<file path="config.mk">
export PLATFORM = ihp-sg13g2
export DESIGN_NAME = tmr_ahb_mc
export DESIGN_NICKNAME = d
export VERILOG_FILES = /design/src/rtl/tmr_ahb_mc.sv
export SDC_FILE = /design/constraint.sdc
export NUM_CORES = 1
export LEC_CHECK = 0
export ABC_AREA = 1
export BUFFER_PORTS_ARGS = -buffer_cell sg13g2_buf_2
export CAP_MARGIN = 0
export CORE_UTILIZATION = 55
export CTS_BUF_LIST = sg13g2_buf_8
export DETAILED_ROUTE_END_ITERATION = 16
export PLACE_DENSITY = 0.83
export SLEW_MARGIN = 20
export SYNTH_ARGS = -nofsm -noshare
export SYNTH_HDL_FRONTEND = slang
export SYNTH_SLANG_ARGS = --single-unit
</file>
<file path="constraint.sdc">
create_clock -name hclk -period 14.11 [get_ports hclk]
set_clock_uncertainty 0.05 [all_clocks]
set_input_delay 1.411 -clock hclk [delete_from_list [all_inputs] [get_ports hclk]]
set_output_delay 1.411 -clock hclk [all_outputs]
set_load 0.02 [all_outputs]
</file>
<file path="src/rtl/tmr_ahb_mc.sv">
// Multi-channel AHB-Lite timer: per-channel prescaler, periodic / one-shot / capture
// modes, W1C interrupt status gathered into a single masked irq.
module tmr_ahb_mc #(
  parameter int tmr_w = 16,
  parameter int ch_n  = 4
) (
  input  logic            hclk,
  input  logic            hreset,
  input  logic [7:0]      haddr,
  input  logic [31:0]     hwdata,
  output logic [31:0]     hrdata,
  input  logic            hwrite,
  input  logic [1:0]      htrans,
  input  logic [2:0]      hsize,
  input  logic [2:0]      hburst,
  input  logic            hsel,
  output logic            hready,
  output logic [1:0]      hresp,
  output logic            irq,
  input  logic [ch_n-1:0] tmr_in,
  output logic [ch_n-1:0] tmr_out
);

  // Handshake: a transfer is accepted whenever hsel && htrans != IDLE; the slave never
  // stalls (hready=1), so every accepted address phase is followed by exactly one data
  // phase in the next cycle, where writes commit on the closing edge and reads are driven.
  logic            dp_valid;
  logic            dp_write;
  logic [5:0]      dp_addr;
  logic [ch_n-1:0] irq_stat;
  logic [ch_n-1:0] irq_en;
  logic [ch_n-1:0] stat_set;
  logic            wr_en;
  logic            wr_stat;
  logic            wr_ien;
  logic [ch_n-1:0] wr_ctrl;
  logic [ch_n-1:0] wr_cnt;
  logic [ch_n-1:0] wr_cmp;
  logic [31:0]     ch_rd [ch_n];
  logic [31:0]     rd_val;
  logic            unused_bits;

  assign hready      = 1'b1;
  assign hresp       = 2'b00;
  assign unused_bits = ^{hsize, hburst, haddr[1:0], hwdata};

  always_ff @(posedge hclk or posedge hreset) begin
    if (hreset) begin
      dp_valid <= 1'b0;
      dp_write <= 1'b0;
      dp_addr  <= '0;
    end else begin
      dp_valid <= hsel && (htrans != 2'b00);
      dp_write <= hwrite;
      dp_addr  <= haddr[7:2];
    end
  end

  always_comb begin
    wr_en   = dp_valid && dp_write;
    wr_stat = wr_en && (dp_addr == 6'd0);
    wr_ien  = wr_en && (dp_addr == 6'd1);
    for (int k = 0; k < ch_n; k++) begin
      wr_ctrl[k] = wr_en && (dp_addr[5:2] == 4'(k + 1)) && (dp_addr[1:0] == 2'd0);
      wr_cnt[k]  = wr_en && (dp_addr[5:2] == 4'(k + 1)) && (dp_addr[1:0] == 2'd1);
      wr_cmp[k]  = wr_en && (dp_addr[5:2] == 4'(k + 1)) && (dp_addr[1:0] == 2'd2);
    end
  end

  // Hardware set is OR-ed in after the W1C mask so a same-cycle set survives the clear.
  always_ff @(posedge hclk or posedge hreset) begin
    if (hreset) begin
      irq_stat <= '0;
      irq_en   <= '0;
    end else begin
      irq_stat <= (irq_stat & ~(wr_stat ? hwdata[ch_n-1:0] : '0)) | stat_set;
      if (wr_ien) irq_en <= hwdata[ch_n-1:0];
    end
  end

  assign irq = |(irq_stat & irq_en);

  for (genvar k = 0; k < ch_n; k++) begin : g_ch
    logic             en;
    logic [1:0]       mode;
    logic [7:0]       psc;
    logic [7:0]       pre;
    logic [tmr_w-1:0] cnt;
    logic [tmr_w-1:0] cmp;
    logic [tmr_w-1:0] cap;
    logic [2:0]       sync;
    logic             edge_r;
    logic             out;
    logic             tick;
    logic             hit;
    logic             match;
    logic             cap_evt;

    always_comb begin
      tick    = en && (pre == psc);
      hit     = tick && (mode != 2'b11) && !wr_cnt[k] && (cnt == cmp);
      match   = hit && (mode[1] == 1'b0);
      cap_evt = edge_r && en && (mode == 2'b10);
    end

    always_ff @(posedge hclk or posedge hreset) begin
      if (hreset) begin
        en     <= 1'b0;
        mode   <= 2'b00;
        psc    <= '0;
        pre    <= '0;
        cnt    <= '0;
        cmp    <= '0;
        cap    <= '0;
        sync   <= '0;
        edge_r <= 1'b0;
        out    <= 1'b0;
      end else begin
        if (!en || tick) pre <= '0;
        else             pre <= pre + 8'd1;
        // A bus write to CNT takes precedence and swallows any tick in the same cycle.
        if (wr_cnt[k])
          cnt <= hwdata[tmr_w-1:0];
        else if (tick && (mode != 2'b11))
          cnt <= (cnt == cmp) ? '0 : cnt + tmr_w'(1);
        if (wr_cmp[k]) cmp <= hwdata[tmr_w-1:0];
        // sync[1:0] is the synchroniser, sync[2] the previous sample for edge detection.
        sync   <= {sync[1:0], tmr_in[k]};
        edge_r <= sync[1] & ~sync[2];
        if (cap_evt) cap <= cnt;
        if (wr_ctrl[k]) begin
          en   <= hwdata[0];
          mode <= hwdata[2:1];
          psc  <= hwdata[15:8];
        end else if (match && (mode == 2'b01)) begin
          en <= 1'b0;
        end
        if (wr_ctrl[k] && (mode == 2'b01))      out <= 1'b0;
        else if (match && (mode == 2'b00))      out <= ~out;
        else if (match && (mode == 2'b01))      out <= 1'b1;
      end
    end

    assign stat_set[k] = match || cap_evt;
    assign tmr_out[k]  = out;
    assign ch_rd[k]    = (dp_addr[1:0] == 2'd0) ? {16'b0, psc, 5'b0, mode, en} :
                         (dp_addr[1:0] == 2'd1) ? 32'(cnt) :
                         (dp_addr[1:0] == 2'd2) ? 32'(cmp) : 32'(cap);
  end

  always_comb begin
    rd_val = '0;
    if (dp_addr == 6'd0) rd_val = 32'(irq_stat);
    if (dp_addr == 6'd1) rd_val = 32'(irq_en);
    for (int k = 0; k < ch_n; k++) begin
      if (dp_addr[5:2] == 4'(k + 1)) rd_val = ch_rd[k];
    end
  end

  assign hrdata = (dp_valid && !dp_write) ? rd_val : 32'd0;

endmodule

</file>
---- After elaboration in Yosys (flattened, before gate mapping) ----
Index checks and enable logic that the tools add are counted.
Widths: inputs -> output; s select.
operators by class
  add/subtract/negate cells ............... 8
  multiply operators ...................... 0
  div/mod/pow operators ................... 0
  order comparisons ....................... 0
  equal/unequal tests ..................... 27
  shift operators ......................... 0
  muxes and demuxes ....................... 56
  bitwise operators ....................... 20
  reduce and logical (&&, ||, !) cells .... 98
operator list
  cell                   count
  $mux 16                24
  $mux 32                6
  $add 16x1->16 const B  4
  $eq 16x16->1           4
  $logic_and 1x1->1      61
  $add 8x1->8 const B    4
  $eq 8x8->1             4
  $mux 8                 4
  $mux 1                 20
  $reduce_bool 2->1      9
  $not 1->1              12
  $reduce_bool 3->1      4
  $eq 2x1->1 const B     5
  $eq 2x2->1 const B     5
  $logic_not 2->1        5
  $logic_not 1->1        9
  $and 4x4->4            2
  $eq 4x2->1 const B     2
  $logic_or 1x1->1       8
  $mux 4                 2
  $ne 2x2->1 const B     4
  $eq 6x1->1 const B     1
  $logic_not 6->1        1
  $and 1x1->1            4
  5 further kinds        5
storage, ports and cells
  flip-flop bits (word level) ............. 304
  latch bits .............................. 0
  bits in writable memories ............... 0
  ROM bits ................................ 0
  input bits .............................. 56
  output and inout port bits .............. 40
  word-level logic and storage cells ...... 254
  memories ................................ 0

---- Depth between registers and ports, before layout ----
Gate-level depths: netlist of the first run.
  word-level depth ........................ 11
  gate-level depth with buffers ........... 15
  depth with buffers taken out ............ 12

---- Least setup slack after synthesis of the first run ----
Ideal clock, no wire load.
  path type ............................... register to output
  start ................................... register dp_addr[1]
  end ..................................... output port hrdata[14]
  arrival time ............................ 1.218 ns
  required time ........................... 12.649 ns
  path slack .............................. 11.431 ns
  stages on the path, launching flop included .. 12
  buffers on the path ..................... 4
  cell sequence ........................... dfrbpq_1 -> buf_2 -> inv_1 -> nor2_1 -> buf_2 -> inv_1 -> buf_2 -> buf_1 -> nand2b_1 -> nand3_1 -> nand2_1 -> a221oi_1
on the way
  longest elaborated chain between the ends .. 9
  elaborated cells between the ends (all ways) .. 20
  those cells by class .................... eq/ne: 2; mux: 17; reduce/logical: 1
RTL lines
  what                    line  RTL
  start, declared         29    logic [5:0] dp_addr;
  start signal, assigned  55    dp_addr <= haddr[7:2];
  $eq 2x2->1              148   (dp_addr[1:0] == 2'd2) ? 32'(cmp) : 32'(cap);
  $mux 16                 148
  $mux 16                 147   (dp_addr[1:0] == 2'd1) ? 32'(cnt) :
  $mux 16                 146   assign ch_rd[k] = (dp_addr[1:0] == 2'd0) ? {16'b0, psc, 5'b0, mode, en} :
  $mux 32 (3 in a row)    156   if (dp_addr[5:2] == 4'(k + 1)) rd_val = ch_rd[k];
  $mux 32 *               156
  $mux 32 *               160   assign hrdata = (dp_valid && !dp_write) ? rd_val : 32'd0;
  end, declared           11    output logic [31:0] hrdata,
Every way passes the cells marked *; elsewhere a longest branch is shown, timed or not.

---- Worst setup path in the final report of the first run ----
  start ................................... register dp_addr[4]
  end ..................................... output port hrdata[14]
on the way
  longest elaborated chain between the ends .. 6
  elaborated cells between the ends (all ways) .. 9
  those cells by class .................... eq/ne: 4; mux: 5
RTL lines
  what                  line
  $eq 4x1->1            156
  $mux 32 (3 in a row)  156
  $mux 32 *             156
  $mux 32 *             160
Marked as above.

==> results of run 1 <==
-- layout by cell type, fill, tap and decap left out --
cell type / Yosys / final
nor2_2: 4 / 4
nor2b_1: 18 / 18
nand4_1: 33 / 33
a22oi_1: 96 / 96
tiehi: 1 / 1
nor4_1: 19 / 19
nand2_2: 13 / 13
nand2_1: 335 / 335
nand3_1: 88 / 88
nand3b_1: 4 / 4
a21o_1: 4 / 4
and2_1: 3 / 3
nand2b_1: 24 / 24
nor2_1: 137 / 137
a21oi_1: 125 / 125
nor3_1: 50 / 50
buf_1: 150 / 155
or3_1: 1 / 1
inv_2: 10 / 10
xnor2_1: 22 / 22
mux2_1: 7 / 7
inv_4: 5 / 5
xor2_1: 39 / 39
inv_1: 187 / 187
buf_2: 36 / 52
buf_8: 18 / 49
o21ai_1: 250 / 250
nor3_2: 13 / 13
dfrbpq_1: 304 / 304
tielo: 1 / 18
a221oi_1: 31 / 31
-- power by group --
| group | internal [mW] | switching, mW | total [mW] |
|---|---|---|---|
| clock | 0.256 | 0.213 | 0.470 |
| combinational | 0.111 | 0.186 | 0.298 |
| sequential | 1.32 | 0.0953 | 1.41 |
| total | 1.68 | 0.494 | 2.18 |
-- cells by family (layout without fill, tap and decap cells) --
logic type | after synthesis | count (layout) | share of synthesized area (%)
AOI/OAI and AO/OA | 506 | 506 | 16.3
xor gates and xnor gates | 61 | 61 | 2.92
buffers and inverters | 422 | 458 | 11.0
DFF | 304 | 304 | 49.1
muxes | 7 | 7 | 0.419
other | 2 | 19 | 0.0479
and+or+nand+nor | 742 | 742 | 20.2
-- stage by stage --
stage / utilization, % / worst slack (ps)
floorplan: - / 7310
global placement: 55.3 / 10370
detailed placement: 55.3 / 10320
CTS: 57.4 / 10190
global route: 57.4 / 9980
finish: 57.4 / 10180
-- metal layers --
metal / vias to the layer above / GRT usage [%] / share of wire [%]
Metal1: 7106 / - / -
Metal2: 7030 / 28.4 / 45
Metal3: 852 / 19.2 / 45
Metal4: 8 / 1.48 / 9.5
Metal5: - / 0 / 0.032
-- cell type report --
type / instances / area [sq um] / share of cell area, %
multi-input cells: 1316 / 12100 / 38.9
flip-flops and latches: 304 / 14900 / 48.0
inverters: 202 / 1140 / 3.69
tie cells: 19 / 138 / 0.445
repair buffers: 207 / 1600 / 5.15
clock buffers: 49 / 1160 / 3.73
-- worst max path at each step --
stage	from	end	slack, ps	cells after the start
global placement	hreset	g_ch[0].cap[10]	10370	10
CTS	dp_addr[1]	hrdata[15]	10190	12
finish	dp_addr[4]	hrdata[14]	10180	11
detailed placement	hreset	g_ch[2].cnt[13]	10320	10
floorplan	hreset	dp_addr[0]	7310	1
global route	dp_addr[1]	hrdata[15]	9980	12
-- synth_stat cells, types with 3 or more instances --
master,instances,area (sq um)
mux2_1,7,127
xnor2_1,22,319
buf_2,36,327
buf_8,18,425
nand2_2,13,142
nand2_1,335,2430
inv_1,187,1020
nor3_1,50,454
buf_4,12,174
nand3b_1,4,50.8
nor2_2,4,43.5
inv_4,5,54.4
a221oi_1,31,450
nand4_1,33,359
xor2_1,39,566
a22oi_1,96,1040
nor2b_1,18,163
nand2b_1,24,218
nor4_1,19,207
dfrbpq_1,304,14900
a21oi_1,125,1130
and2_1,3,27.2
nor3_2,13,212
inv_2,10,72.6
o21ai_1,250,2270
nand3_1,88,798
buf_16,4,181
nor2_1,137,994
buf_1,150,1090
a21o_1,4,50.8
-- worst register-to-register path: cells and delay by family, from the launching register on --
| kind | cells | stage delay, ps |
|---|---|---|
| AOI/OAI and AO/OA | 2 | 170 |
| DFF | 1 | 240 |
| buffers and inverters | 6 | 960 |
| and+or+nand+nor | 4 | 1170 |
-- flip-flops by register name, summed over array words and instances (netlist names) --
| register | cells |
|---|---|
| irq_stat | 4 |
| g_ch.pre | 32 |
| g_ch.out | 4 |
| g_ch.mode | 8 |
| dp_valid | 1 |
| dp_addr | 6 |
| g_ch.psc | 32 |
| g_ch.en | 4 |
| g_ch.cmp | 64 |
| irq_en | 4 |
| g_ch.edge_r | 4 |
| g_ch.sync | 12 |
| dp_write | 1 |
| g_ch.cap | 64 |
| g_ch.cnt | 64 |
==> flow_summary.json, run 1 <==
{
  "status": "completed",
  "tritoncts": "done",
  "holdPathStages": 0,
  "synth_cell_types": 33,
  "wl_metal4_mm": 6.48,
  "die_w_um": 270,
  "holdWs_ps": 144,
  "rsz0062_at_grt": "false",
  "stdcell_area_sq_um": 31000,
  "crit_arrival_ps": 2470,
  "drive_gt1_share_pct": 6.96,
  "antenna_found_initial": 0,
  "grt_pass1_wl_mm": 103,
  "final_antenna_net_count": 0,
  "grt_max_degree": 9,
  "grt_pass1_vias": 14400,
  "period_share_pct": 27.8,
  "grt.overflow.total": 0,
  "drv_cap": 0,
  "ys_warn_count": 1,
  "rr_endpoint": "g_ch[3].cnt[2]",
  "finalSetupViolCount": 0,
  "grtUsageTotal_pct": 12.0,
  "fanout_violations": 0,
  "fp-row-count": 61,
  "hold_path_class": "reg -> reg",
  "worstHoldStart": "g_ch[1].sync[0]",
  "cpLargestDelayFamily": "buffers and inverters",
  "clockBufferDepth": 3,
  "avgViaCountPerCell": 7.15,
  "ys_seq_area_share_pct": 49.1,
  "start_kind": "flip-flop",
  "cts_root_buf": "buf_8",
  "drv_slew": 0,
  "clk_pin_slew_ps": 30,
  "synth_ff_type": "dfrbpq_1",
  "power.density_nw_per_um2": 70.3,
  "die_y_um": 270,
  "endpoint_kind": "primary output",
  "io_pins": 96,
  "clk_latency_ps": 290,
  "cts_inserted_buffers": 47,
  "htree_num_levels": 3,
  "first_iter_violations": 1291,
  "ys_seq_elements": 304,
  "cp.required_ps": 12650,
  "path_class": "reg -> out",
  "synth.avg_cell_area_sq_um": 14.8,
  "hpwl_mm": 53.6,
  "cp_cell_sequence": "nor2b_1 > nand2_1 > inv_1 > buf_1 > buf_1 > a22oi_1 > nand2b_1 > nand3_1 > nand2_1 > a221oi_1 > buf_2",
  "firstDrtPassIters": 5,
  "layoutNonFillerInstCount": 2097,
  "finalCriticalPeriod_ps": 3930,
  "diodes": 0,
  "ctsResizeCount": 0,
  "port_buffers": 52,
  "wl_metal2_mm": 30.9,
  "placed_area_sq_um": 29800,
  "start_util_pct": 56.1,
  "worstReg2RegStart": "dp_addr[0]",
  "hold_violations": 0,
  "taps": 0,
  "critPathMaxStageDelay_ps": 310,
  "synth_area_sq_um": 30300,
  "fmax_mhz": 254,
  "dp_cells": 2048,
  "cp_num_buf_inv": 4,
  "die_area_sq_um": 72800,
  "wirelength_mm": 68.0,
  "avgRoutedWirePerCell_um": 32.4,
  "power_leakage_nw": 1600,
  "crit_fanout": 8,
  "whs_endpoint": "g_ch[1].sync[1]",
  "ctsHoldBuffers": 0,
  "wl_metal3_mm": 30.6,
  "syn_inst": 2044,
  "drc": 0,
  "num_vias": 15000,
  "cts_setup_buffers": 0,
  "p_total_mw": 2.18,
  "slowest_stage": "nand2_1",
  "fillers": 2937,
  "rrSetupSlack_ps": 11370,
  "fin_nets": 2153,
  "coreArea_sq_um": 54000,
  "r2r_cells": 12,
  "worst_pin_slew_ps": 630,
  "syn2layout_area_growth_pct": 2.24,
  "worst_slew_margin_rel_pct": 74.9,
  "tns_ps": 0,
  "cts.sinks": 304,
  "ir_drop_mv": 1.76,
  "globalplace.congestion": 0.550
}
Note: power is estimated with default switching activity, not from simulation.
==> run 2, diff against run 1 <==
Settings changed: PLACE_DENSITY 0.83 to 0.86.
Clock period 14.11 ns to 3.6 ns, I/O delays scaled along.
==> run 2 against run 1 <==
Effect of this change:
- cell count rose by 0.19%
- utilization rose by 0.060 points
- setup slack got worse by 9400 ps
- combinational power rose to 3.9 times the previous value
==> flow_summary.json, run 2 (synthesis gave the netlist of run 1 again) <==
{
  "grt_max_degree": 9,
  "tritoncts": "done",
  "fp-row-count": 61,
  "worst_slew_margin_rel_pct": 74.9,
  "fanout_violations": 0,
  "crit_fanout": 8,
  "globalplace.congestion": 0.567,
  "antenna_found_initial": 0,
  "worstReg2RegStart": "dp_addr[0]",
  "cpLargestDelayFamily": "buffers and inverters",
  "hold_path_class": "in -> reg",
  "coreArea_sq_um": 54000,
  "power.density_nw_per_um2": 275,
  "grtUsageTotal_pct": 11.9,
  "final_antenna_net_count": 0,
  "ctsResizeCount": 0,
  "ctsHoldBuffers": 0,
  "rrSetupSlack_ps": 1110,
  "cp.required_ps": 3190,
  "cp_cell_sequence": "inv_1 > nor2_1 > buf_1 > buf_1 > buf_1 > a21oi_1 > o21ai_1 > nand3_1 > nor2_1 > o21ai_1 > a21oi_1 > nor3_1 > buf_2",
  "power_leakage_nw": 1610,
  "io_pins": 96,
  "endpoint_kind": "primary output",
  "cpMostUsedCell": "buf_1",
  "die_area_sq_um": 72800,
  "reg_top3": "g_ch.cap (64), g_ch.cmp (64), g_ch.cnt (64)",
  "taps": 0,
  "grt_pass1_wl_mm": 102,
  "num_vias": 15200,
  "grt_pass1_vias": 14300,
  "layout_commonest_cell": "nand2_1",
  "hpwl_mm": 53.6,
  "tns_ps": 0,
  "drc": 0,
  "slowest_stage": "nor2_1",
  "cts_setup_buffers": 0,
  "holdPathStages": 1,
  "hold_violations": 0,
  "rr_endpoint": "g_ch[3].cnt[2]",
  "p_total_mw": 8.55,
  "clockBufferDepth": 3,
  "avgRoutedWirePerCell_um": 32.2,
  "syn2layout_area_growth_pct": 2.35,
  "whs_endpoint": "g_ch[3].sync[0]",
  "crit_arrival_ps": 2430,
  "worst_pin_slew_ps": 629,
  "drv_slew": 0,
  "fmax_mhz": 352,
  "wirelength_mm": 67.6,
  "finalCriticalPeriod_ps": 2840,
  "cts.sinks": 304,
  "clk_pin_slew_ps": 30,
  "final_cell_mix": "335 x nand2_1, 304 x dfrbpq_1, 250 x o21ai_1",
  "cts_inserted_buffers": 47,
  "rsz0062_at_grt": "false",
  "drive_gt1_share_pct": 7.04,
  "grt.overflow.total": 0,
  "start_kind": "flip-flop",
  "cp_num_buf_inv": 5,
  "finalSetupViolCount": 0,
  "firstDrtPassIters": 5,
  "diodes": 0,
  "status": "completed",
  "worstHoldStart": "tmr_in[3]",
  "port_buffers": 52,
  "critPathMaxStageDelay_ps": 290,
  "ir_drop_mv": 6.43,
  "fin_nets": 2157,
  "die_y_um": 270,
  "period_share_pct": 79.0,
  "htree_num_levels": 3,
  "first_iter_violations": 1342,
  "drv_cap": 0,
  "clk_latency_ps": 290,
  "start_util_pct": 56.1,
  "path_class": "reg -> out",
  "avgViaCountPerCell": 7.21,
  "cts_root_buf": "buf_8",
  "die_w_um": 270,
  "r2r_cells": 11
}
[run 2: changes by cell type in the layout (fill, tap and decap cells not counted)]
cell	change
buf_1	+3
buf_2	+1
inv_1	-1
inv_2	+1
[run 2: worst register-to-register path, delay by kind of cell (launching register included)]
family / cells / stage delay (ps)
flip-flops: 1 / 250
AO/OA/AOI/OAI: 2 / 160
buffers and inverters: 5 / 730
AND/OR/NAND/NOR: 4 / 1170
[run 2: stage by stage]
step	instances	setup WS (ps)	hold slack [ps]	cell area (sq um)	util, %
6_report	2101	755	108	31000	57.5
3_5_place_dp	2052	1130	139	29900	55.3
3_3_place_gp	2052	1140	135	29900	55.3
5_1_grt	2101	575	69.0	31000	57.5
2_1_floorplan	2061	393	134	30400	-
4_1_cts	2101	801	85.2	31000	57.5
[run 2: power breakdown]
part	internal, mW	switching, mW	total (mW)
sequential	5.16	0.376	5.54
combinational	0.436	0.733	1.17
clock	1.00	0.836	1.84
total	6.60	1.95	8.55
[run 2: layer usage]
layer / global-route usage, % / wire, um / up-vias
Metal4: 0.891 / 6420 / 26
Metal3: 18.7 / 29600 / 966
Metal5: 0.118 / 301 / -
Metal2: 29.2 / 31300 / 7040
Metal1: - / - / 7122
[run 2: layout make-up]
class                   instances  area (sq um)
multi-input cells            1316         12100
flip-flops and latches        304         14900
repair buffers                211          1630
inverters                     202          1150
tie cells                      19           138
clock buffers                  49          1160
fillers                      2878         23000
[run 2: worst max path at each step]
stage	from	end	cells past startpoint
finish	dp_addr[1]	hrdata[13]	13
global route	dp_addr[1]	hrdata[13]	13
CTS	dp_addr[1]	hrdata[13]	13
detailed placement	dp_addr[1]	hrdata[13]	13
global placement	dp_addr[1]	hrdata[13]	13
floorplan	hreset	dp_addr[0]	1
==> run 3, diff against run 2 <==
Clock period 3.6 ns to 2.45 ns, I/O delays scaled along.
==> run 3 against run 2 <==
Effect of this change:
- sequential cell count unchanged
- count of clock-buffer cells in the layout unchanged
- non-clock buffer count increased by 31
- sequential share of layout area decreased by 0.60 points
- clock power increased by 48%
- critical path depth decreased by 3
- sequential power increased by 47%
- wire length increased by 3.3%
- cell count increased by 1.5%
- die area unchanged
- total power increased by 48%
- largest cell class unchanged
- largest power group unchanged
==> flow_summary.json, run 3 (synthesis gave the netlist of run 1 again) <==
{
  "coreArea_sq_um": 54000,
  "htree_num_levels": 3,
  "fin_nets": 2188,
  "final_antenna_net_count": 0,
  "fanout_violations": 0,
  "rrSetupSlack_ps": 450,
  "holdPathStages": 2,
  "drive_gt1_share_pct": 7.79,
  "avgRoutedWirePerCell_um": 32.8,
  "finalCriticalPeriod_ps": 2300,
  "clk_latency_ps": 300,
  "cts.sinks": 304,
  "wirelength_mm": 69.8,
  "cp_cell_sequence": "inv_2 > nor2_2 > buf_2 > buf_1 > a21oi_1 > o21ai_1 > a21oi_1 > nor4_1 > a21oi_1 > buf_2",
  "worst_pin_slew_ps": 757,
  "die_area_sq_um": 72800,
  "cts_root_buf": "buf_8",
  "worst_slew_margin_rel_pct": 69.8,
  "first_iter_violations": 1340,
  "drv_slew": 0,
  "path_class": "reg -> out",
  "cp.required_ps": 2150,
  "cts_setup_buffers": 0,
  "cpMostUsedCell": "a21oi_1",
  "p_total_mw": 12.6,
  "syn2layout_area_growth_pct": 3.65,
  "endpoint_kind": "primary output",
  "r2r_cells": 12,
  "slowest_stage": "nor4_1",
  "drc": 0,
  "hold_path_class": "in -> reg",
  "crit_arrival_ps": 2000,
  "die_y_um": 270,
  "period_share_pct": 93.8,
  "num_vias": 15400,
  "grt_max_degree": 9,
  "tritoncts": "done",
  "worstSetupStartpoint": "dp_addr[1]",
  "diodes": 0,
  "globalplace.congestion": 0.558,
  "rsz0062_at_grt": "false",
  "fmax_mhz": 435,
  "ir_drop_mv": 9.41,
  "grt_pass1_vias": 14500,
  "clockBufferDepth": 3,
  "crit_end": "hrdata[0]",
  "taps": 0,
  "worstReg2RegStart": "dp_addr[5]",
  "io_pins": 96,
  "fin_util_pct": 58.2,
  "cpLargestDelayFamily": "buffers and inverters",
  "hpwl_mm": 54.8,
  "avgViaCountPerCell": 7.22,
  "port_buffers": 52,
  "antenna_found_initial": 0,
  "critPathMaxStageDelay_ps": 260,
  "status": "completed",
  "grt_pass1_wl_mm": 105,
  "hold_violations": 0,
  "die_w_um": 270,
  "tns_ps": 0,
  "firstDrtPassIters": 5,
  "finalSetupViolCount": 0,
  "crit_fanout": 8,
  "clk_pin_slew_ps": 30,
  "layout_commonest_cell": "nand2_1",
  "holdWs_ps": 56.0,
  "grtUsageTotal_pct": 12.3,
  "reg_top3": "g_ch.cap (64), g_ch.cmp (64), g_ch.cnt (64)",
  "power_leakage_nw": 1600,
  "start_kind": "flip-flop",
  "dp_slack_ps": 235,
  "fin_ws_ps": 152,
  "rr_endpoint": "g_ch[2].cnt[12]",
  "grt.overflow.total": 0,
  "fp-row-count": 61,
  "power.density_nw_per_um2": 402,
  "cts_inserted_buffers": 47,
  "start_util_pct": 56.1,
  "final_cell_mix": "334 x nand2_1, 303 x dfrbpq_1, 250 x o21ai_1",
  "cp_num_buf_inv": 4,
  "drv_cap": 0,
  "worstSetupPathDepth": 10
}
run 3: stage by stage:
step,std cells,cell area [sq um]
CTS,2132,31400
global route,2132,31400
finish,2132,31400
global placement,2072,30100
floorplan,2061,30400
detailed placement,2072,30100
run 3: worst min-delay path by stage:
stage / from / to
after floorplan: g_ch[0].sync[0] / g_ch[0].sync[1]
after global placement: g_ch[0].sync[0] / g_ch[0].sync[1]
after detailed placement: g_ch[1].sync[0] / g_ch[1].sync[1]
after CTS: hsel / dp_valid
after global routing: hsel / dp_valid
final: hsel / dp_valid
run 3: worst reg2reg max path, stage delays in order (launching register included):
cell and delay (ps):
dfrbpq_1 190, nor2_2 110, nand3_1 160, buf_1 200
nor2_1 170, nand2_1 250, inv_4 50, a21oi_1 130
buf_2 210, inv_1 140, o21ai_1 100, nand2_1 70
o21ai_1 50
run 3: layer usage:
layer   routed length [um]  vias to the layer above  GRT usage [%]
Metal1                   -                     7168              -
Metal2               31200                     7138           29.4
Metal3               30100                     1050           19.1
Metal4                8170                       38           1.78
Metal5                 427                        -         0.0663
run 3: layout make-up:
cell class / instances / area (sq um)
clock buffers: 49 / 1160
fillers: 2826 / 22600
tie cells: 19 / 138
multi-input cells: 1316 / 12100
inverters: 202 / 1150
repair buffers: 242 / 2000
flip-flops and latches: 304 / 14900
run 3: power breakdown:
group	internal [mW]	switching [mW]
combinational	0.656	1.09
clock	1.47	1.25
sequential	7.58	0.572
run 3: repair_timing:
item,in CTS,in global routing
gates resized for setup,2,7
pin swaps,0,1
hold buffers,11,0
hold endpoints to repair,11,0
endpoints found under the setup margin,5,14
